**src/rtl/mae_sweep_engine.sv**
```systemverilog
// mae_sweep_engine
// Exhaustive error-characterisation harness for a combinational approximate
// multiplier. Walks every operand pair through the multiplier, registers the
// returned product, compares it against the exact product and accumulates
// sum / max / count of absolute error plus the first worst-case operand pair.
//
// Ports:
//   clk, rst_n          clock (rising edge), asynchronous active-low reset
//   start, abort        begin a sweep (IDLE only) / terminate a sweep
//   a_out, b_out        operands driven to the multiplier under test
//   approx_in           product returned combinationally by the multiplier
//   busy, done          sweep in progress / one-cycle completion pulse
//   results_valid       results reflect a completed sweep
//   sum_err, max_err    sum and maximum of |approx - exact|
//   err_cnt             number of pairs with nonzero error
//   mae_int             sum_err >> PW (integer MAE over all pairs)
//   wc_a, wc_b          first operand pair reaching max_err

module mae_sweep_engine #(
    parameter int unsigned WIDTH = 8,
    parameter int unsigned PW    = 2 * WIDTH,
    parameter int unsigned SUM_W = 4 * WIDTH
) (
    input  logic             clk,
    input  logic             rst_n,
    input  logic             start,
    input  logic             abort,
    output logic [WIDTH-1:0] a_out,
    output logic [WIDTH-1:0] b_out,
    input  logic [PW-1:0]    approx_in,
    output logic             busy,
    output logic             done,
    output logic             results_valid,
    output logic [SUM_W-1:0] sum_err,
    output logic [PW-1:0]    max_err,
    output logic [PW:0]      err_cnt,
    output logic [PW-1:0]    mae_int,
    output logic [WIDTH-1:0] wc_a,
    output logic [WIDTH-1:0] wc_b
);

    typedef enum logic [1:0] {StIdle, StRun, StDrain, StDone} state_e;

    state_e             state_q, state_d;
    logic [PW-1:0]      cnt_q, cnt_d;

    // S1: operands and returned product
    logic               s1_v_q, s1_v_d;
    logic [WIDTH-1:0]   s1_a_q, s1_a_d;
    logic [WIDTH-1:0]   s1_b_q, s1_b_d;
    logic [PW-1:0]      s1_p_q, s1_p_d;

    // S2: absolute error and its operands
    logic               s2_v_q, s2_v_d;
    logic [PW-1:0]      s2_diff_q, s2_diff_d;
    logic [WIDTH-1:0]   s2_a_q, s2_a_d;
    logic [WIDTH-1:0]   s2_b_q, s2_b_d;

    // S3: accumulators
    logic [SUM_W-1:0]   sum_q, sum_d;
    logic [PW-1:0]      max_q, max_d;
    logic [PW:0]        ecnt_q, ecnt_d;
    logic [WIDTH-1:0]   wca_q, wca_d;
    logic [WIDTH-1:0]   wcb_q, wcb_d;
    logic               rv_q, rv_d;

    logic [PW-1:0]      exact;
    logic [PW:0]        dfull;
    logic [PW:0]        dneg;
    logic               flush;
    logic [SUM_W-1:0]   sum_shift;

    // Exact product and |approx - exact| in PW+1-bit two's complement.
    always_comb begin
        exact = {{(PW - WIDTH){1'b0}}, s1_a_q} * {{(PW - WIDTH){1'b0}}, s1_b_q};
        dfull = {1'b0, s1_p_q} - {1'b0, exact};
        dneg  = ~dfull + {{PW{1'b0}}, 1'b1};
    end

    always_comb begin
        state_d   = state_q;
        cnt_d     = cnt_q;
        flush     = 1'b0;
        rv_d      = rv_q;

        s1_v_d    = 1'b0;
        s1_a_d    = cnt_q[PW-1:WIDTH];
        s1_b_d    = cnt_q[WIDTH-1:0];
        s1_p_d    = approx_in;

        s2_v_d    = s1_v_q;
        s2_diff_d = dfull[PW] ? dneg[PW-1:0] : dfull[PW-1:0];
        s2_a_d    = s1_a_q;
        s2_b_d    = s1_b_q;

        sum_d     = sum_q;
        max_d     = max_q;
        ecnt_d    = ecnt_q;
        wca_d     = wca_q;
        wcb_d     = wcb_q;

        unique case (state_q)
            StIdle: begin
                if (start) begin
                    state_d = StRun;
                    cnt_d   = '0;
                    rv_d    = 1'b0;
                end
            end
            StRun: begin
                if (abort) begin
                    state_d = StIdle;
                    flush   = 1'b1;
                end else begin
                    s1_v_d = 1'b1;
                    if (cnt_q == '1) begin
                        // Last pair issued; counter parks at zero.
                        cnt_d   = '0;
                        state_d = StDrain;
                    end else begin
                        cnt_d = cnt_q + {{(PW - 1){1'b0}}, 1'b1};
                    end
                end
            end
            StDrain: begin
                if (abort) begin
                    state_d = StIdle;
                    flush   = 1'b1;
                end else if (!s1_v_q && !s2_v_q) begin
                    state_d = StDone;
                    rv_d    = 1'b1;
                end
            end
            StDone: begin
                state_d = StIdle;
            end
            default: begin
                state_d = StIdle;
            end
        endcase

        if (flush) begin
            s2_v_d = 1'b0;
        end

        // Accumulation; an aborting edge freezes the partial results.
        if (s2_v_q && !flush) begin
            sum_d = sum_q + SUM_W'(s2_diff_q);
            if (s2_diff_q != '0) begin
                ecnt_d = ecnt_q + {{PW{1'b0}}, 1'b1};
            end
            if (s2_diff_q > max_q) begin
                max_d = s2_diff_q;
                wca_d = s2_a_q;
                wcb_d = s2_b_q;
            end
        end

        // Start clears the accumulators (pipeline is empty in IDLE).
        if (state_q == StIdle && start) begin
            sum_d  = '0;
            max_d  = '0;
            ecnt_d = '0;
            wca_d  = '0;
            wcb_d  = '0;
        end
    end

    always_ff @(posedge clk or negedge rst_n) begin
        if (!rst_n) begin
            state_q   <= StIdle;
            cnt_q     <= '0;
            s1_v_q    <= 1'b0;
            s1_a_q    <= '0;
            s1_b_q    <= '0;
            s1_p_q    <= '0;
            s2_v_q    <= 1'b0;
            s2_diff_q <= '0;
            s2_a_q    <= '0;
            s2_b_q    <= '0;
            sum_q     <= '0;
            max_q     <= '0;
            ecnt_q    <= '0;
            wca_q     <= '0;
            wcb_q     <= '0;
            rv_q      <= 1'b0;
        end else begin
            state_q   <= state_d;
            cnt_q     <= cnt_d;
            s1_v_q    <= s1_v_d;
            s1_a_q    <= s1_a_d;
            s1_b_q    <= s1_b_d;
            s1_p_q    <= s1_p_d;
            s2_v_q    <= s2_v_d;
            s2_diff_q <= s2_diff_d;
            s2_a_q    <= s2_a_d;
            s2_b_q    <= s2_b_d;
            sum_q     <= sum_d;
            max_q     <= max_d;
            ecnt_q    <= ecnt_d;
            wca_q     <= wca_d;
            wcb_q     <= wcb_d;
            rv_q      <= rv_d;
        end
    end

    always_comb begin
        sum_shift = sum_q >> PW;
        mae_int   = sum_shift[PW-1:0];
    end

    assign a_out         = cnt_q[PW-1:WIDTH];
    assign b_out         = cnt_q[WIDTH-1:0];
    assign busy          = (state_q == StRun) || (state_q == StDrain);
    assign done          = (state_q == StDone);
    assign results_valid = rv_q;
    assign sum_err       = sum_q;
    assign max_err       = max_q;
    assign err_cnt       = ecnt_q;
    assign wc_a          = wca_q;
    assign wc_b          = wcb_q;

endmodule

```
**config.mk**
```make
export PLATFORM = ihp-sg13g2
export DESIGN_NAME = mae_sweep_engine
export DESIGN_NICKNAME = d
export VERILOG_FILES = /design/src/rtl/mae_sweep_engine.sv
export SDC_FILE = /design/constraint.sdc
export NUM_CORES = 1
export LEC_CHECK = 0
export BUFFER_PORTS_ARGS = -buffer_cell sg13g2_buf_2
export CAP_MARGIN = 10
export CORE_ASPECT_RATIO = 0.75
export CORE_MARGIN = 22
export CORE_UTILIZATION = 50
export CTS_BUF_LIST = sg13g2_buf_2
export DETAILED_ROUTE_END_ITERATION = 12
export PLACE_DENSITY = 0.78
export SYNTH_ARGS = -nofsm -noshare
export SYNTH_HDL_FRONTEND = slang
export SYNTH_SLANG_ARGS = --single-unit
```
**constraint.sdc**
```tcl
create_clock -name clk -period 4.3 [get_ports clk]
set_clock_uncertainty 0.15 [all_clocks]
set_input_delay 0.43 -clock clk [delete_from_list [all_inputs] [get_ports clk]]
set_output_delay 0.43 -clock clk [all_outputs]
set_load 0.03 [all_outputs]
```
**ihp-sg13g2_excerpts/config.mk**
```make
# From ihp-sg13g2/config.mk (excerpt)
# The design's config.mk overrides what is set with ?=.
export DONT_USE_CELLS += \
sg13g2_lgcp_1 \
sg13g2_sighold \
sg13g2_slgcp_1 \
sg13g2_dfrbp_2
export MIN_ROUTING_LAYER    ?= Metal2
export MAX_ROUTING_LAYER    ?= Metal5
```
**ihp-sg13g2_excerpts/tech.lef**
```lef
# From ihp-sg13g2/lef/sg13g2_tech.lef (excerpt)
LAYER Metal2
  TYPE ROUTING ;
  DIRECTION VERTICAL ;
  PITCH 0.48 ;
  WIDTH 0.20 ;
END Metal2
LAYER Metal3
  TYPE ROUTING ;
  DIRECTION HORIZONTAL ;
  PITCH 0.42 ;
  WIDTH 0.20 ;
END Metal3
LAYER Metal4
  TYPE ROUTING ;
  DIRECTION VERTICAL ;
  PITCH 0.48 ;
  WIDTH 0.20 ;
END Metal4
LAYER Metal5
  TYPE ROUTING ;
  DIRECTION HORIZONTAL ;
  PITCH 0.42 ;
  WIDTH 0.20 ;
END Metal5
# From ihp-sg13g2/lef/sg13g2_stdcell.lef (excerpt)
SITE CoreSite
  CLASS CORE ;
  SIZE 0.48 BY 3.78 ;
END CoreSite
```
**ihp-sg13g2_excerpts/setRC.tcl**
```tcl
# From ihp-sg13g2/setRC.tcl (excerpt)
# Resistance in kohm and capacitance in pF, per um of wire. Final timing uses extracted values instead.
set_layer_rc -layer Metal2 -resistance 2.53519E-03 -capacitance 1.69121E-04
set_layer_rc -layer Metal3 -resistance 1.54329E-03 -capacitance 1.82832E-04
set_layer_rc -layer Metal4 -resistance 6.31424E-04 -capacitance 1.66454E-04
set_layer_rc -layer Metal5 -resistance 6.84051E-04 -capacitance 8.57431E-05
set_wire_rc -signal -resistance 2.07259E-03 -capacitance 1.73072E-04
set_wire_rc -clock -resistance 2.48603E-03 -capacitance 1.44812E-04
```
**ihp-sg13g2_excerpts/cells.lib**
```liberty
/* An excerpt, not the whole library; the values are those that the flow read. It holds, for a
   selection of cell families, the type with the most instances after synthesis of the first run.
   Some cells of the worst setup path after layout of the first run are included. Delay tables are
   given for some arcs of that path, cut to the rows and columns near its slews and loads. Where
   several tables fit an arc's edges, the slowest sets its delay; tables that set no delay on this
   path are left out. Further tables are examples, with their first few index points only. Other
   cells, attributes and tables are omitted. */
/* ihp-sg13g2/lib/sg13g2_stdcell_typ_1p20V_25C.lib */
library (sg13g2_stdcell_typ_1p20V_25C) {
  delay_model : table_lookup;
  capacitive_load_unit (1,pf);
  leakage_power_unit : "1pW";
  time_unit : "1ns";
  voltage_unit : "1V";
  nom_temperature : 25;
  nom_voltage : 1.2;
  operating_conditions (sg13g2_stdcell_typ_1p20V_25C) {
    process : 1;
    temperature : 25;
    voltage : 1.2;
  }
  power_lut_template (POWER_7x7ds1) {
    variable_1 : input_transition_time;
    variable_2 : total_output_net_capacitance;
  }
  lu_table_template (TIMING_DELAY_7x7ds1) {
    variable_1 : input_net_transition;
    variable_2 : total_output_net_capacitance;
  }
  power_lut_template (passive_POWER_7x1ds1) {
    variable_1 : input_transition_time;
  }
  cell (sg13g2_a221oi_1) {
    area : 14.5152;
    pin (Y) {
      direction : "output";
      function : "!((A1*A2)+(B1*B2)+C1)";
      max_capacitance : 0.3;
      timing () {
        related_pin : "B2";
        timing_sense : negative_unate;
        timing_type : combinational;
        when : "(A1 * !A2 * B1 * !C1)";
        cell_rise (TIMING_DELAY_7x7ds1) {
          index_1 ("0.0186, 0.0966");
          index_2 ("0.001, 0.0234");
          values ( \
            "0.107336, 0.3069", \
            "0.136267, 0.33759" \
          );
        }
      }
    }
    pin (A1) {
      direction : "input";
      capacitance : 0.00296655;
    }
    pin (A2) {
      direction : "input";
      capacitance : 0.00300247;
    }
    pin (B1) {
      direction : "input";
      capacitance : 0.00292453;
    }
    pin (B2) {
      direction : "input";
      capacitance : 0.00302059;
    }
    pin (C1) {
      direction : "input";
      capacitance : 0.0028559;
    }
  }
  cell (sg13g2_buf_1) {
    area : 7.2576;
    pin (X) {
      direction : "output";
      function : "A";
      max_capacitance : 0.3;
      timing () {
        related_pin : "A";
        timing_sense : positive_unate;
        timing_type : combinational;
        cell_rise (TIMING_DELAY_7x7ds1) {
          index_1 ("0.0966, 0.174");
          index_2 ("0.0234, 0.039");
          values ( \
            "0.149228, 0.192875", \
            "0.170779, 0.214343" \
          );
        }
      }
    }
    pin (A) {
      direction : "input";
      capacitance : 0.00226339;
    }
  }
  cell (sg13g2_dfrbpq_1) {
    area : 48.9888;
    cell_leakage_power : 510.516;
    pin (Q) {
      direction : "output";
      function : "IQ";
      max_capacitance : 0.3;
      timing () {
        related_pin : "CLK";
        timing_sense : non_unate;
        timing_type : rising_edge;
        cell_rise (TIMING_DELAY_7x7ds1) {
          index_1 ("0.0186, 0.0966");
          index_2 ("0.0234, 0.039");
          values ( \
            "0.221556, 0.264872", \
            "0.259702, 0.303134" \
          );
        }
      }
    }
    pin (CLK) {
      direction : "input";
      capacitance : 0.00276968;
      internal_power () {
        rise_power (passive_POWER_7x1ds1) {
          index_1 ("0.0186, 0.0966");
          values ( \
            "0.0110468, 0.0106605" \
          );
        }
      }
    }
    pin (D) {
      direction : "input";
      capacitance : 0.00141962;
    }
    pin (RESET_B) {
      direction : "input";
      capacitance : 0.00508666;
    }
    ff (IQ,IQN) {
      clear : "RESET_B'";
      clocked_on : "CLK";
      next_state : "D";
    }
  }
  cell (sg13g2_inv_1) {
    area : 5.4432;
    pin (Y) {
      direction : "output";
      function : "!(A)";
      max_capacitance : 0.3;
      timing () {
        related_pin : "A";
        timing_sense : negative_unate;
        timing_type : combinational;
        cell_rise (TIMING_DELAY_7x7ds1) {
          index_1 ("0.0186, 0.0966");
          index_2 ("0.001, 0.0234");
          values ( \
            "0.0205647, 0.0848969", \
            "0.0398334, 0.127379" \
          );
        }
      }
    }
    pin (A) {
      direction : "input";
      capacitance : 0.00286745;
    }
  }
  cell (sg13g2_nand3_1) {
    area : 9.072;
    pin (Y) {
      direction : "output";
      function : "!(A*B*C)";
      max_capacitance : 0.3;
      timing () {
        related_pin : "B";
        timing_sense : negative_unate;
        timing_type : combinational;
        cell_rise (TIMING_DELAY_7x7ds1) {
          index_1 ("0.0186, 0.0966, 0.174");
          index_2 ("0.001, 0.0234, 0.039");
          values ( \
            "0.0295372, 0.0930953, 0.136422", \
            "0.057047, 0.136423, 0.18092", \
            "0.0721303, 0.171405, 0.220565" \
          );
        }
      }
    }
    pin (A) {
      direction : "input";
      capacitance : 0.00287977;
    }
    pin (B) {
      direction : "input";
      capacitance : 0.00300949;
    }
    pin (C) {
      direction : "input";
      capacitance : 0.00297917;
    }
  }
  cell (sg13g2_nor2_1) {
    area : 7.2576;
    cell_leakage_power : 82.9235;
    pin (Y) {
      direction : "output";
      function : "!(A+B)";
      max_capacitance : 0.3;
    }
    pin (A) {
      direction : "input";
      capacitance : 0.00304068;
    }
    pin (B) {
      direction : "input";
      capacitance : 0.00291906;
    }
  }
  cell (sg13g2_or4_1) {
    area : 14.5152;
    pin (X) {
      direction : "output";
      function : "(A+B+C+D)";
      max_capacitance : 0.3;
      timing () {
        related_pin : "B";
        timing_sense : positive_unate;
        timing_type : combinational;
        cell_fall (TIMING_DELAY_7x7ds1) {
          index_1 ("0.174, 0.3294");
          index_2 ("0.001, 0.0234, 0.039");
          values ( \
            "0.227657, 0.315357, 0.35701", \
            "0.258387, 0.349032, 0.391333" \
          );
        }
      }
    }
    pin (A) {
      direction : "input";
      capacitance : 0.00258785;
    }
    pin (B) {
      direction : "input";
      capacitance : 0.00249715;
    }
    pin (C) {
      direction : "input";
      capacitance : 0.00246439;
    }
    pin (D) {
      direction : "input";
      capacitance : 0.00238229;
    }
  }
  cell (sg13g2_xnor2_1) {
    area : 14.5152;
    cell_leakage_power : 194.767;
    pin (Y) {
      direction : "output";
      function : "!(A^B)";
      max_capacitance : 0.3;
      internal_power () {
        related_pin : "B";
        rise_power (POWER_7x7ds1) {
          index_1 ("0.0186, 0.0966");
          index_2 ("0.001, 0.0234, 0.039");
          values ( \
            "0.00795466, 0.0079216, 0.00774113", \
            "0.00761747, 0.00777512, 0.00773681" \
          );
        }
      }
    }
    pin (A) {
      direction : "input";
      capacitance : 0.00562179;
    }
    pin (B) {
      direction : "input";
      capacitance : 0.00508831;
    }
  }
}
```
=== The excerpt's cells in the synthesized netlist of the first run ===
{| class="wikitable"
|+ Cells by type
! cell !! count !! total area (µm²)
|-
| dfrbpq_1 || 166 || 8,132.1
|-
| nor2_1 || 157 || 1,139.4
|-
| xnor2_1 || 155 || 2,249.9
|-
| buf_1 || 73 || 529.8
|-
| inv_1 || 52 || 283.0
|-
| nand3_1 || 44 || 399.2
|-
| a221oi_1 || 25 || 362.9
|-
| or4_1 || 5 || 72.6
|-
| types not in the excerpt (33) || 772 || 8,173.0
|-
| all cells || 1,449 || 21,341.9
|}

=== Worst setup path after layout of the first run, arc by arc ===
With extracted wires. A load is pins plus wire; the timer also models wire resistance, so a delay can differ from the table's value at that load.

* Path kind: flip-flop to flip-flop
* Clock arrival at the launching flip-flop: 0.4305 ns

{| class="wikitable"
|+ Arcs
! cell !! timing arc !! edge in and out !! wire delay to the input (ns) !! input slew (ns) !! fanout !! output load (pF) !! arc delay (ns) !! output arrival (ns)
|-
| dfrbpq_1 || CLK to Q || rise to rise || 0.0000 || 0.0658 || 6 || 0.0346 || 0.2753 || 0.7058
|-
| buf_1 || A to X || rise to rise || 0.0007 || 0.1458 || 6 || 0.0311 || 0.1842 || 0.8907
|-
| nand2_1 || B to Y || rise to fall || 0.0007 || 0.1331 || 3 || 0.0152 || 0.1381 || 1.0295
|-
| a21o_1 || A2 to X || fall to fall || 0.0002 || 0.1172 || 2 || 0.0089 || 0.1605 || 1.1902
|-
| a221oi_1 || B2 to Y || fall to rise || 0.0001 || 0.0451 || 2 || 0.0160 || 0.2509 || 1.4412
|-
| xor2_1 || B to X || rise to rise || 0.0003 || 0.2567 || 6 || 0.0310 || 0.3184 || 1.7598
|-
| a21oi_2 || B1 to Y || rise to fall || 0.0003 || 0.2831 || 5 || 0.0219 || 0.1187 || 1.8789
|-
| a22oi_1 || A1 to Y || fall to rise || 0.0002 || 0.0987 || 1 || 0.0036 || 0.0981 || 1.9772
|-
| and4_1 || C to X || rise to rise || 0.0000 || 0.0759 || 4 || 0.0265 || 0.2486 || 2.2259
|-
| a21oi_2 || A1 to Y || rise to fall || 0.0005 || 0.1251 || 1 || 0.0048 || 0.0798 || 2.3062
|-
| o21ai_1 || A2 to Y || fall to rise || 0.0000 || 0.0631 || 4 || 0.0164 || 0.1862 || 2.4924
|-
| a221oi_1 || A1 to Y || rise to fall || 0.0002 || 0.1951 || 5 || 0.0224 || 0.2348 || 2.7274
|-
| or4_1 || B to X || fall to fall || 0.0003 || 0.1908 || 4 || 0.0147 || 0.2849 || 3.0126
|-
| nand3_1 || B to Y || fall to rise || 0.0000 || 0.0807 || 1 || 0.0050 || 0.0650 || 3.0777
|-
| nand4_1 || C to Y || rise to fall || 0.0000 || 0.0480 || 5 || 0.0253 || 0.2830 || 3.3607
|-
| o21ai_1 || A2 to Y || fall to rise || 0.0002 || 0.2987 || 1 || 0.0036 || 0.1568 || 3.5178
|-
| buf_2 || A to X || rise to rise || 0.0000 || 0.1142 || 4 || 0.0183 || 0.1259 || 3.6437
|-
| o21ai_1 || A1 to Y || rise to fall || 0.0003 || 0.0501 || 1 || 0.0040 || 0.0703 || 3.7143
|-
| buf_2 || A to X || fall to fall || 0.0000 || 0.0562 || 6 || 0.0283 || 0.1150 || 3.8294
|-
| buf_2 || A to X || fall to fall || 0.0009 || 0.0558 || 5 || 0.0207 || 0.1050 || 3.9352
|-
| inv_1 || A to Y || fall to rise || 0.0002 || 0.0442 || 4 || 0.0171 || 0.0786 || 4.0140
|-
| a21o_1 || B1 to X || rise to rise || 0.0002 || 0.0794 || 1 || 0.0056 || 0.0935 || 4.1076
|-
| xor2_1 || B to X || rise to rise || 0.0000 || 0.0416 || 1 || 0.0036 || 0.0990 || 4.2067
|}

* Data arrival time: 4.2067 ns
* Required time: 4.4479 ns
* Setup slack: 0.2411 ns

==> qor.txt, run 1 <==
Sum of net half-perimeters after detailed placement - 32.9 mm
Top library cells by usage in the layout, fill and taps aside - sg13g2_buf_2, sg13g2_dfrbpq_1, sg13g2_nor2_1
MaxCap Viol Count - 0
Die Y-Extent - 223 um
Cell-by-cell trace of the critical path - buf_1, nand2_1, a21o_1, a221oi_1, xor2_1, a21oi_2, a22oi_1, and4_1, a21oi_2, o21ai_1, a221oi_1, or4_1, nand3_1, nand4_1, o21ai_1, buf_2, o21ai_1, buf_2, buf_2, inv_1, a21o_1, xor2_1
Power density over the cells - 149 nW/um^2
Final ANT Viol Nets - 0
Core area - 42300 um^2
CP delay by family, top - compound AO/OA/AOI/OAI gates
Crit share post-route - 94.4%
Commonest non-fill, non-tap cell in the layout - sg13g2_buf_2
Setup slack at placement - 0.121 ns
Violations in the final reports - fanout limit
Power share of the clock group - 18.1%
Number of max-fanout violations in the final report - 1
Number of max-slew violations in the final report - 0
CP Launch Type - register
Minimum clock period - 4.06 ns
Wire length of the first global-routing pass - 65.5 mm
HP Class - register to register
Via count - 10320
Biggest fanout along the worst timing path - 6
Synthesized cell area - 21300 um^2
Synthesized flop and latch total - 166
Initial core utilization - 50.5%
Worst setup EP type - register
Portion of the post-synthesis area used by sequential elements - 38.1%
Fraction of final layout cells sized beyond drive strength 1 - 13.4%
Slew @ Worst Pin - 0.418 ns
Distinct cell type count after synthesis - 41
Reported leakage power - 1320 nW
Antenna cells - 0
Clock transition at the register clock pins on the worst setup and hold paths after CTS - 0.07 ns
Site row count - 47
Highest attainable clock frequency - 246 MHz
Metal4 Routed Length - 1.75 mm
Mapped Nets - 1469
Run status - complete, but fails checks
Unrepaired setup endpoints after global routing - false
Library cell used as clock root buffer - sg13g2_buf_2
Maximum ir drop on the vdd rail - 0.00423 V
Via-to-Cell Ratio - 6.29
Clock Path Buffers - 3
Standard cell with the maximum stage delay on the critical path - sg13g2_xor2_1
Net switching power figure - 0.768 mW
Finish-stage setup viols - 0
YS warnings - 1
Number of search-and-repair iterations in the first detailed-routing pass - 4
Worst Path Required - 4.45 ns
Worst setup margin - 0.241 ns
Count of buffers inserted at the top-level ports - 135
Area occupied by registers - 8130 um^2
Total I/O pin count - 136
Number of gates resized after cts - 0
Worst Path Arrival - 4.21 ns
Chip width - 283 um
Number of nets at the end of the flow - 1657
Filler Cell Count - 2403
Setup Total Neg Slack - 0 ns
Residual overflow from global routing - 0
Overall die area - 63000 um^2
Drt total wl - 41.6 mm
Largest net degree at the start of global routing - 17
Area used by multi-input combinational logic - 11700 um^2
Logic pwr share - 14.7%
Mean instance size in the synthesized netlist - 14.7 um^2
Routed wire length per instance - 25.3 um
Antenna violations before repair - 0
Clock latency reported for the late side of the worst-skew pair - 0.45 ns
Hold Fails Final Rpt - 0
Switching fraction of total power - 22.6%
Sum of buffers and inverters on the critical path - 5
Top flip-flop cell by instance count after synthesis - sg13g2_dfrbpq_1
Critical setup path kind - register to register
CTS tree - built
Placer congestion estimate - 0.552
Global-route usage over all layers - 8.61%
Int Pwr - 2.63 mW
Max transition margin - 83.3%
Sequential power share - 67.2%
Remaining design rule violation count - 0
Synthesized instance count - 1449
Metal3 WL post-DR - 19.0 mm
CTS Buf Count - 49
Tap cell instance count - 0
Wl on Metal2 - 20.8 mm
Number of H-tree levels - 5
Slowest stage delay, CP - 0.32 ns
Iteration-0 DRC count of the detailed router - 521
Vias in the first global route - 10272
Area growth, synth to finish - 7.01%
Sinks on the clock net - 166
## power by group through the flow
stage	Combinational (mW)	Sequential [mW]	Clock, mW
after floorplan	0.299	2.35	0
after global placement	0.477	2.32	0
after detailed placement	0.488	2.32	0
after CTS	0.500	2.28	0.621
after global routing	0.546	2.29	0.691
final	0.500	2.28	0.616
## routing by layer
layer	GRT usage, %	vias to the layer above	part of all wire [%]
Metal4	0.288	0	4.2
Metal5	0	-	0
Metal1	-	5326	-
Metal3	14.2	317	46
Metal2	20.7	4677	50
## worst paths after layout
kind                            from            end  slack, ns  cells after the start
max in group asynchronous      rst_n    sum_err[16]       2.96                      5
min reg2reg                s1_a_q[3]      s2_a_q[3]       0.07                      0
min                        s1_a_q[3]      s2_a_q[3]       0.07                      0
min in group asynchronous      rst_n      s1_b_q[6]       0.10                      1
max                        s1_b_q[1]  s2_diff_q[10]       0.24                     22
max reg2reg                s1_b_q[1]  s2_diff_q[10]       0.24                     22
## worst reg2reg max path, stage delays in order (launching register included)
cell             delay, ns
sg13g2_dfrbpq_1       0.28
sg13g2_buf_1          0.18
sg13g2_nand2_1        0.14
sg13g2_a21o_1         0.16
sg13g2_a221oi_1       0.25
sg13g2_xor2_1         0.32
sg13g2_a21oi_2        0.12
sg13g2_a22oi_1        0.10
sg13g2_and4_1         0.25
sg13g2_a21oi_2        0.08
sg13g2_o21ai_1        0.19
sg13g2_a221oi_1       0.23
sg13g2_or4_1          0.29
sg13g2_nand3_1        0.07
sg13g2_nand4_1        0.28
sg13g2_o21ai_1        0.16
sg13g2_buf_2          0.13
sg13g2_o21ai_1        0.07
sg13g2_buf_2          0.12
sg13g2_buf_2          0.11
sg13g2_inv_1          0.08
sg13g2_a21o_1         0.09
sg13g2_xor2_1         0.10
## flip-flops by register name (all words and copies together), names as in the netlist
signal         cells
cnt_q             16
err_cnt           17
max_err           16
results_valid      1
s1_a_q             8
s1_b_q             8
s1_p_q            16
s1_v_q             1
s2_a_q             8
s2_b_q             8
s2_diff_q         16
s2_v_q             1
state_q            2
sum_err           32
wc_a               8
wc_b               8
## timing repair
action                     in CTS  in global routing
setup buffers                   0                 11
hold buffers                   17                  0
setup endpoints to repair       0                 15
hold endpoints to repair       17                  0
## cells by family after synthesis
family,share of synthesized area (%)
AOI/OAI and AO/OA,11.7
buffers and inverters,6.93
muxes,3.10
and+or+nand+nor,24.9
DFF,38.1
xor gates and xnor gates,15.2
## synthesized netlist by cell type, types with 12 or more instances
master	number	share of area (%)
sg13g2_a21oi_1	59	2.5
sg13g2_a22oi_1	24	1.2
sg13g2_or2_1	19	0.81
sg13g2_o21ai_1	111	4.7
sg13g2_a221oi_1	25	1.7
sg13g2_nand4_1	28	1.4
sg13g2_xnor2_1	155	11
sg13g2_nor2b_1	15	0.64
sg13g2_inv_1	52	1.3
sg13g2_dfrbpq_1	166	38
sg13g2_xor2_1	69	4.7
sg13g2_nand2b_1	30	1.3
sg13g2_mux2_1	31	2.6
sg13g2_nand3_1	44	1.9
sg13g2_and2_1	77	3.3
sg13g2_a21o_1	22	1.3
sg13g2_buf_1	73	2.5
sg13g2_buf_4	14	0.95
sg13g2_nand2_1	148	5.0
sg13g2_nor3_1	32	1.4
sg13g2_nor2_1	157	5.3
sg13g2_buf_2	12	0.51
## through the flow
stage	hold slack, ns	power, mW	util [%]	std cells	cell area [um^2]
after CTS	0.0766	3.40	53.8	1630	22800
after detailed placement	0.0550	2.81	52.0	1558	22000
after floorplan	0.0422	2.65	-	1449	21300
after global placement	0.0556	2.79	52.0	1558	22000
after global routing	0.0439	3.53	54.0	1641	22800
final	0.0657	3.40	54.0	1641	22800
## cell type report
class	count	share of cell area (%)
timing repair buffer	247	9.67
inverter	53	1.27
sequential	166	35.6
clock buffer	49	1.95
multi-input combinational	1120	51.4
clock inverter	6	0.143
Note: power is estimated with default switching activity, not from simulation.
==> run 2, diff against run 1 <==
--- a/config.mk
+++ b/config.mk
@@ -9,10 +9,10 @@
 export CAP_MARGIN = 10
 export CORE_ASPECT_RATIO = 0.75
 export CORE_MARGIN = 22
-export CORE_UTILIZATION = 50
+export CORE_UTILIZATION = 55
 export CTS_BUF_LIST = sg13g2_buf_2
 export DETAILED_ROUTE_END_ITERATION = 12
-export PLACE_DENSITY = 0.78
+export PLACE_DENSITY = 0.84
 export SYNTH_ARGS = -nofsm -noshare
 export SYNTH_HDL_FRONTEND = slang
 export SYNTH_SLANG_ARGS = --single-unit
==> constraint.sdc (replaced) <==
create_clock -name clk -period 4.3 [get_ports clk]
set_clock_uncertainty 0.15 [all_clocks]
set_input_delay 0.43 -clock clk [delete_from_list [all_inputs] [get_ports clk]]
set_output_delay 0.43 -clock clk [all_outputs]
set_load 0.05 [all_outputs]
==> run 2 against run 1 <==
The run still ends with fanout limit unresolved. Sequential share of layout area grew 0.068 points. Total power rose by 1.5%. First-iteration DRC count up 14%. Maximum frequency increased by 2.1%. Utilization grew 6.4 points. Combinational power rose by 10%. Via count is 0.87% lower. Sequential cell count unchanged. Clock-buffer cell count unchanged. Critical path type unchanged.
==> qor.txt, run 2 (synthesis gave the netlist of run 1 again) <==
Run status - complete, but fails checks
Violations in the final reports - fanout limit
Clock Path Buffers - 3 (unchanged)
Library cell used as clock root buffer - sg13g2_buf_2
Critical Path Start - s1_a_q[2]
Filler Cell Count - 1972 (-18%)
Sum of net half-perimeters after detailed placement - 32.4 mm (-1.5%)
Worst slack on hold paths - 0.0926 ns (+0.0269 ns)
Standard cell with the maximum stage delay on the critical path - sg13g2_nand4_1
Number of search-and-repair iterations in the first detailed-routing pass - 5 (+1)
Number of nets at the end of the flow - 1651 (-0.36%)
Worst setup EP type - register
Number of max-slew violations in the final report - 0 (unchanged)
Maximum ir drop on the vdd rail - 0.00784 V (+85%)
Chip width - 271 um (-3.9%)
Via-to-Cell Ratio - 6.26 (-0.51%)
Commonest non-fill, non-tap cell in the layout - sg13g2_buf_2
Site row count - 44 (-6.4%)
Die Y-Extent - 215 um (-3.7%)
Residual overflow from global routing - 0 (unchanged)
CP delay by family, top - simple AND/OR/NAND/NOR gates
Count of buffers inserted at the top-level ports - 135 (unchanged)
Number of H-tree levels - 5 (unchanged)
Routed wire length per instance - 25.1 um (-0.75%)
Core area - 37800 um^2 (-11%)
CP Launch Type - register
Placed Cells incl. Taps - 1554 (-0.26%)
CTS tree - built
MaxCap Viol Count - 0 (unchanged)
Worst Path Required - 4.45 ns (about the same)
Final design utilization - 60.4% (+6.4 points)
CTS Buf Count - 49 (unchanged)
Iteration-0 DRC count of the detailed router - 594 (+14%)
Highest attainable clock frequency - 252 MHz (+2.1%)
Global-route usage over all layers - 9.12% (+0.51 points)
Initial core utilization - 56.5% (+6.1 points)
Area growth, synth to finish - 6.81%
Slew @ Worst Pin - 0.421 ns (+0.00279 ns)
Reported leakage power - 1060 nW (-20%)
Top library cells by usage in the layout, fill and taps aside - sg13g2_buf_2, sg13g2_dfrbpq_1, sg13g2_nor2_1
Power density over the cells - 151 nW/um^2 (+1.7%)
Hold Fails Final Rpt - 0 (unchanged)
Launch point of the worst reg-to-reg path - s1_a_q[2]
Sinks on the clock net - 166 (unchanged)
Antenna violations before repair - 0 (unchanged)
HP Class - primary input to register
Slowest stage delay, CP - 0.27 ns (-0.05 ns)
Placer congestion estimate - 0.544 (-1.4%)
Worst Path Arrival - 4.12 ns (-0.09 ns)
Biggest fanout along the worst timing path - 8 (+2)
Total I/O pin count - 136 (unchanged)
R2r setup slk - 0.33 ns (+0.09 ns)
Cell-by-cell trace of the critical path - buf_1, buf_1, nand2_1, xnor2_1, xnor2_1, o21ai_1, nand2_1, xnor2_1, xnor2_1, xor2_1, a221oi_1, or3_2, or4_1, nand3_1, nand4_1, o21ai_1, o21ai_1, buf_1, or3_1, nand4_1, xnor2_1
Critical setup path kind - register to register
Antenna cells - 0 (unchanged)
Minimum clock period - 3.97 ns (-0.0852 ns)
Final ANT Viol Nets - 0 (unchanged)
Vias in the first global route - 10008 (-2.6%)
Overall die area - 58300 um^2 (-7.5%)
Worst Min Path Start - start
Sum of buffers and inverters on the critical path - 3 (-2)
Drt total wl - 41.1 mm (-1.1%)
Cell mode on critical path - sg13g2_xnor2_1
Via count - 10230 (-0.87%)
Remaining design rule violation count - 0 (unchanged)
Finish-stage setup viols - 0 (unchanged)
Clock transition at the register clock pins on the worst setup and hold paths after CTS - 0.06 ns (about the same)
Largest net degree at the start of global routing - 17 (unchanged)
Number of flip-flops in the largest register - 32 (unchanged)
Clock latency reported for the late side of the worst-skew pair - 0.45 ns (about the same)
Wire length of the first global-routing pass - 64.0 mm (-2.3%)
Fraction of final layout cells sized beyond drive strength 1 - 13.5% (+0.11 points)
Crit share post-route - 92.4% (-2.0 points)
Worst setup margin - 0.326 ns (+0.0852 ns)
Number of max-fanout violations in the final report - 1 (unchanged)
Max transition margin - 83.2% (-0.11 points)
Post-route non-filler standard cell count - 1635 (-0.37%)
Setup slack at placement - 0.312 ns (+0.191 ns)
Tap cell instance count - 0 (unchanged)
-- run 2: changes by cell type in the layout (fill, tap and decap cells not counted) --
cell | before | now
sg13g2_buf_4 | 1 | 0
sg13g2_buf_1 | 89 | 83
sg13g2_a21oi_1 | 59 | 58
sg13g2_buf_2 | 189 | 190
sg13g2_a21oi_2 | 4 | 5
-- run 2: power by group --
group / total (mW) / internal (mW) / switching [mW]
clock: 0.612 / 0.229 / 0.382
sequential: 2.28 / 2.20 / 0.0879
combinational: 0.552 / 0.204 / 0.348
-- run 2: layout make-up --
class / count / area, um^2 / share of cell area (%)
Clock inverter: 6 / 32.7 / 0.143
Timing Repair Buffer: 241 / 2160 / 9.47
Sequential cell: 166 / 8130 / 35.7
Multi-Input combinational cell: 1120 / 11700 / 51.5
Clock buffer: 49 / 445 / 1.95
Inverter: 53 / 290 / 1.27
-- run 2: per-stage QoR --
stage / setup TNS, ns / cell area (um^2) / total power [mW]
3_5_place_dp: 0 / 22000 / 2.86
4_1_cts: 0 / 22700 / 3.45
2_1_floorplan: 0 / 21300 / 2.71
3_3_place_gp: 0 / 22000 / 2.85
5_1_grt: -0.0111 / 22800 / 3.58
6_report: 0 / 22800 / 3.45
-- run 2: worst paths after layout --
path                                 endpoint  cells after the start
worst max-delay path             s2_diff_q[6]                     21
min in group asynchronous          s1_p_q[14]                      2
worst min register to register      s1_a_q[5]                      0
worst max register to register   s2_diff_q[6]                     21
max in group asynchronous          sum_err[7]                      5
worst min-delay path            results_valid                      4
-- run 2: metal layers --
| layer | GRT usage, % | up-vias | wire length [um] |
|---|---|---|---|
| Metal3 | 15.1 | 296 | 18800 |
| Metal2 | 22.0 | 4621 | 20600 |
| Metal1 | - | 5304 | - |
| Metal5 | 0 | - | 56 |
| Metal4 | 0.151 | 9 | 1660 |
-- run 2: worst register-to-register path: stages, from the launching register on --
cell and delay (ns):
sg13g2_dfrbpq_1 0.24, sg13g2_buf_1 0.19, sg13g2_buf_1 0.19, sg13g2_nand2_1 0.14, sg13g2_xnor2_1 0.13, sg13g2_xnor2_1 0.21
sg13g2_o21ai_1 0.17, sg13g2_nand2_1 0.09, sg13g2_xnor2_1 0.11, sg13g2_xnor2_1 0.26, sg13g2_xor2_1 0.22, sg13g2_a221oi_1 0.10
sg13g2_or3_2 0.21, sg13g2_or4_1 0.25, sg13g2_nand3_1 0.07, sg13g2_nand4_1 0.27, sg13g2_o21ai_1 0.25, sg13g2_o21ai_1 0.11
sg13g2_buf_1 0.16, sg13g2_or3_1 0.17, sg13g2_nand4_1 0.06, sg13g2_xnor2_1 0.09
-- run 2: repair_timing --
item / CTS / global route
setup buffers: 0 / 9
setup endpoints to repair: 0 / 12
endpoints found under the hold margin: 17 / 0
gates resized for setup: 0 / 1
hold buffers: 17 / 0
==> run 3, diff against run 2 <==
--- a/config.mk
+++ b/config.mk
@@ -8,7 +8,6 @@
 export BUFFER_PORTS_ARGS = -buffer_cell sg13g2_buf_2
 export CAP_MARGIN = 10
 export CORE_ASPECT_RATIO = 0.75
-export CORE_MARGIN = 22
 export CORE_UTILIZATION = 55
 export CTS_BUF_LIST = sg13g2_buf_2
 export DETAILED_ROUTE_END_ITERATION = 12
==> run 3 against run 2 <==
The run still ends with fanout limit unresolved. Global-route usage is 0.63 points higher. Sequential power hardly changed. Non-clock buffer count is 6 higher. Cell area is 0.20% higher. Sequential cell count stayed put. Utilization is 0.12 points higher. Worst hold slack worse by 0.018 ns. Routed wire length is 1.3% lower. Sequential share of layout area is 0.071 points lower. Register-to-register slack worse by 0.09 ns. Critical path type unchanged. Largest power group unchanged. Highest routed layer unchanged.
==> qor.txt, run 3 (synthesis gave the netlist of run 1 again) <==
Run status - complete, but fails checks
Violations in the final reports - fanout limit
Endpoint of the most critical register-to-register path - s2_diff_q[1]
Total non-filler cell area in the finished layout - 22800 um^2 (+0.20%)
Number of H-tree levels - 5 (unchanged)
Sinks on the clock net - 166 (unchanged)
Commonest non-fill, non-tap cell in the layout - sg13g2_buf_2
Sum of buffers and inverters on the critical path - 3 (unchanged)
Vias in the first global route - 10015 (+0.070%)
Biggest fanout along the worst timing path - 8 (unchanged)
Pwr Total - 3.45 mW (about the same)
Worst Path Arrival - 4.22 ns (+0.10 ns)
Number of max-slew violations in the final report - 0 (unchanged)
Crit share post-route - 94.6% (+2.1 points)
Int Pwr - 2.63 mW (about the same)
Count of buffers inserted at the top-level ports - 135 (unchanged)
Via-to-Cell Ratio - 6.23 (-0.50%)
Finish-stage setup viols - 0 (unchanged)
Placer congestion estimate - 0.517 (-4.9%)
Placed Cells incl. Taps - 1558 (+0.26%)
Core area - 37800 um^2 (unchanged)
Area growth, synth to finish - 7.02%
Slew @ Worst Pin - 0.509 ns (+0.0874 ns)
Filler Cell Count - 1994 (+1.1%)
Number of max-fanout violations in the final report - 1 (unchanged)
Final design utilization - 60.5% (+0.12 points)
Setup slack at placement - 0.223 ns (-0.0891 ns)
Worst Min Path Start - s1_a_q[3]
Overall die area - 54000 um^2 (-7.4%)
Final ANT Viol Nets - 0 (unchanged)
Iteration-0 DRC count of the detailed router - 585 (-1.5%)
Routed wire length per instance - 24.7 um (-1.7%)
Slowest stage delay, CP - 0.30 ns (+0.03 ns)
Sequential power share - 66.3% (about the same)
Worst min-delay path endpoint - s2_a_q[3]
Launch point of the worst reg-to-reg path - s1_b_q[1]
Reported leakage power - 1050 nW (-1.3%)
Setup Total Neg Slack - 0 ns (unchanged)
Maximum ir drop on the vdd rail - 0.00340 V (-57%)
Switching fraction of total power - 23.7% (+0.025 points)
Critical setup path kind - register to register
Worst slack on hold paths - 0.0745 ns (-0.0180 ns)
CP delay by family, top - compound AO/OA/AOI/OAI gates
Library cell used as clock root buffer - sg13g2_buf_2
Site row count - 44 (unchanged)
CP Launch Type - register
Hold path cells - 0 (-4)
HP Class - register to register
Critical Path Start - s1_b_q[1]
Total I/O pin count - 136 (unchanged)
Fraction of final layout cells sized beyond drive strength 1 - 13.3% (-0.17 points)
Antenna cells - 0 (unchanged)
Number of flip-flops in the largest register - 32 (unchanged)
Die Y-Extent - 206 um (-4.2%)
Antenna violations before repair - 0 (unchanged)
Via count - 10216 (-0.14%)
Logic pwr share - 15.9% (about the same)
Number of search-and-repair iterations in the first detailed-routing pass - 5 (unchanged)
Worst setup EP type - register
Wire length of the first global-routing pass - 64.0 mm (about the same)
Clock latency reported for the late side of the worst-skew pair - 0.45 ns (about the same)
Power share of the clock group - 17.8% (about the same)
CTS tree - built
Hold Fails Final Rpt - 0 (unchanged)
Worst Path Required - 4.45 ns (about the same)
Sum of net half-perimeters after detailed placement - 31.8 mm (-2.1%)
Worst Reg2Reg Path Length in Cells - 20 (-4.8%)
Area used by multi-input combinational logic - 11700 um^2 (unchanged)
R2r setup slk - 0.23 ns (-0.09 ns)
CTS Buf Count - 49 (unchanged)
Top library cells by usage in the layout, fill and taps aside - sg13g2_buf_2, sg13g2_dfrbpq_1, sg13g2_nor2_1
Initial core utilization - 56.5% (unchanged)
Largest net degree at the start of global routing - 17 (unchanged)
Drt total wl - 40.6 mm (-1.3%)
Cell-by-cell trace of the critical path - buf_1, nand3b_1, and2_1, a221oi_1, xor2_1, buf_1, a21oi_1, o21ai_1, a21oi_2, o21ai_1, a221oi_1, or4_2, nand4_1, nand4_1, o21ai_1, buf_1, or3_2, nand4_1, nand2b_1, xnor2_1
Residual overflow from global routing - 0 (unchanged)
Number of nets at the end of the flow - 1657 (+0.36%)
Worst setup margin - 0.234 ns (-0.0924 ns)
Max transition margin - 79.7% (-3.5 points)
Clock transition at the register clock pins on the worst setup and hold paths after CTS - 0.08 ns (+0.02 ns)
Remaining design rule violation count - 0 (unchanged)
Power density over the cells - 151 nW/um^2 (-0.20%)
Tap cell instance count - 0 (unchanged)
Clock Path Buffers - 3 (unchanged)
MaxCap Viol Count - 0 (unchanged)
Highest attainable clock frequency - 246 MHz (-2.3%)
Area occupied by registers - 8130 um^2 (unchanged)
Post-route non-filler standard cell count - 1641 (+0.37%)
Standard cell with the maximum stage delay on the critical path - sg13g2_nand4_1
Minimum clock period - 4.07 ns (+0.0924 ns)
Placed cell areas - 22000 um^2 (+0.11%)
Global-route usage over all layers - 9.74% (+0.63 points)
Net switching power figure - 0.818 mW (+0.11%)
Chip width - 262 um (-3.3%)
==> run 3: cell types whose count changed in the layout (fill, tap and decap cells not counted) <==
cell | before | now
sg13g2_buf_4 | 0 | 1
sg13g2_buf_2 | 190 | 187
sg13g2_buf_1 | 83 | 91
==> run 3: worst max path at each step <==
stage,end,slack [ns],cells past startpoint
4_1_cts,s2_diff_q[6],0.18,20
6_report,s2_diff_q[1],0.23,20
3_3_place_gp,s2_diff_q[6],0.42,20
5_1_grt,s2_diff_q[1],-0.1,20
2_1_floorplan,s2_diff_q[6],0.99,26
3_5_place_dp,s2_diff_q[6],0.22,20
==> run 3: per-layer routing <==
metal | GRT usage, % | wire, um | up-vias
Metal5 | 0 | 1 | -
Metal1 | - | - | 5315
Metal3 | 16.0 | 18400 | 340
Metal4 | 0.226 | 1670 | 2
Metal2 | 23.6 | 20500 | 4559
==> run 3: worst register-to-register path: cells and delay by family (launching register included) <==
family / cells / stage delay [ns]
AOI/OAI and AO/OA: 7 / 1.32
buffers and inverters: 3 / 0.52
DFF: 1 / 0.27
xor gates and xnor gates: 2 / 0.37
and+or+nand+nor: 8 / 1.31
==> run 3: timing repair <==
item                                    4_1_cts  5_1_grt
setup buffers                                 0       11
endpoints found under the hold margin        17        0
hold buffers                                 17        0
endpoints found under the setup margin        0       15
gates resized for setup                       0        1
==> run 3: final cells by class <==
| class | count | share of cell area [%] |
|---|---|---|
| Timing Repair Buffer | 247 | 9.65 |
| Inverter | 53 | 1.27 |
| Clock inverter | 6 | 0.143 |
| Sequential cell | 166 | 35.6 |
| Multi-Input combinational cell | 1120 | 51.4 |
| Clock buffer | 49 | 1.95 |
==> run 3: power by group through the flow <==
stage	Clock, mW	Combinational, mW	Sequential, mW
after CTS	0.623	0.549	2.29
after detailed placement	0	0.537	2.32
after global placement	0	0.525	2.32
final	0.614	0.549	2.29
after global routing	0.690	0.595	2.29
after floorplan	0	0.302	2.40
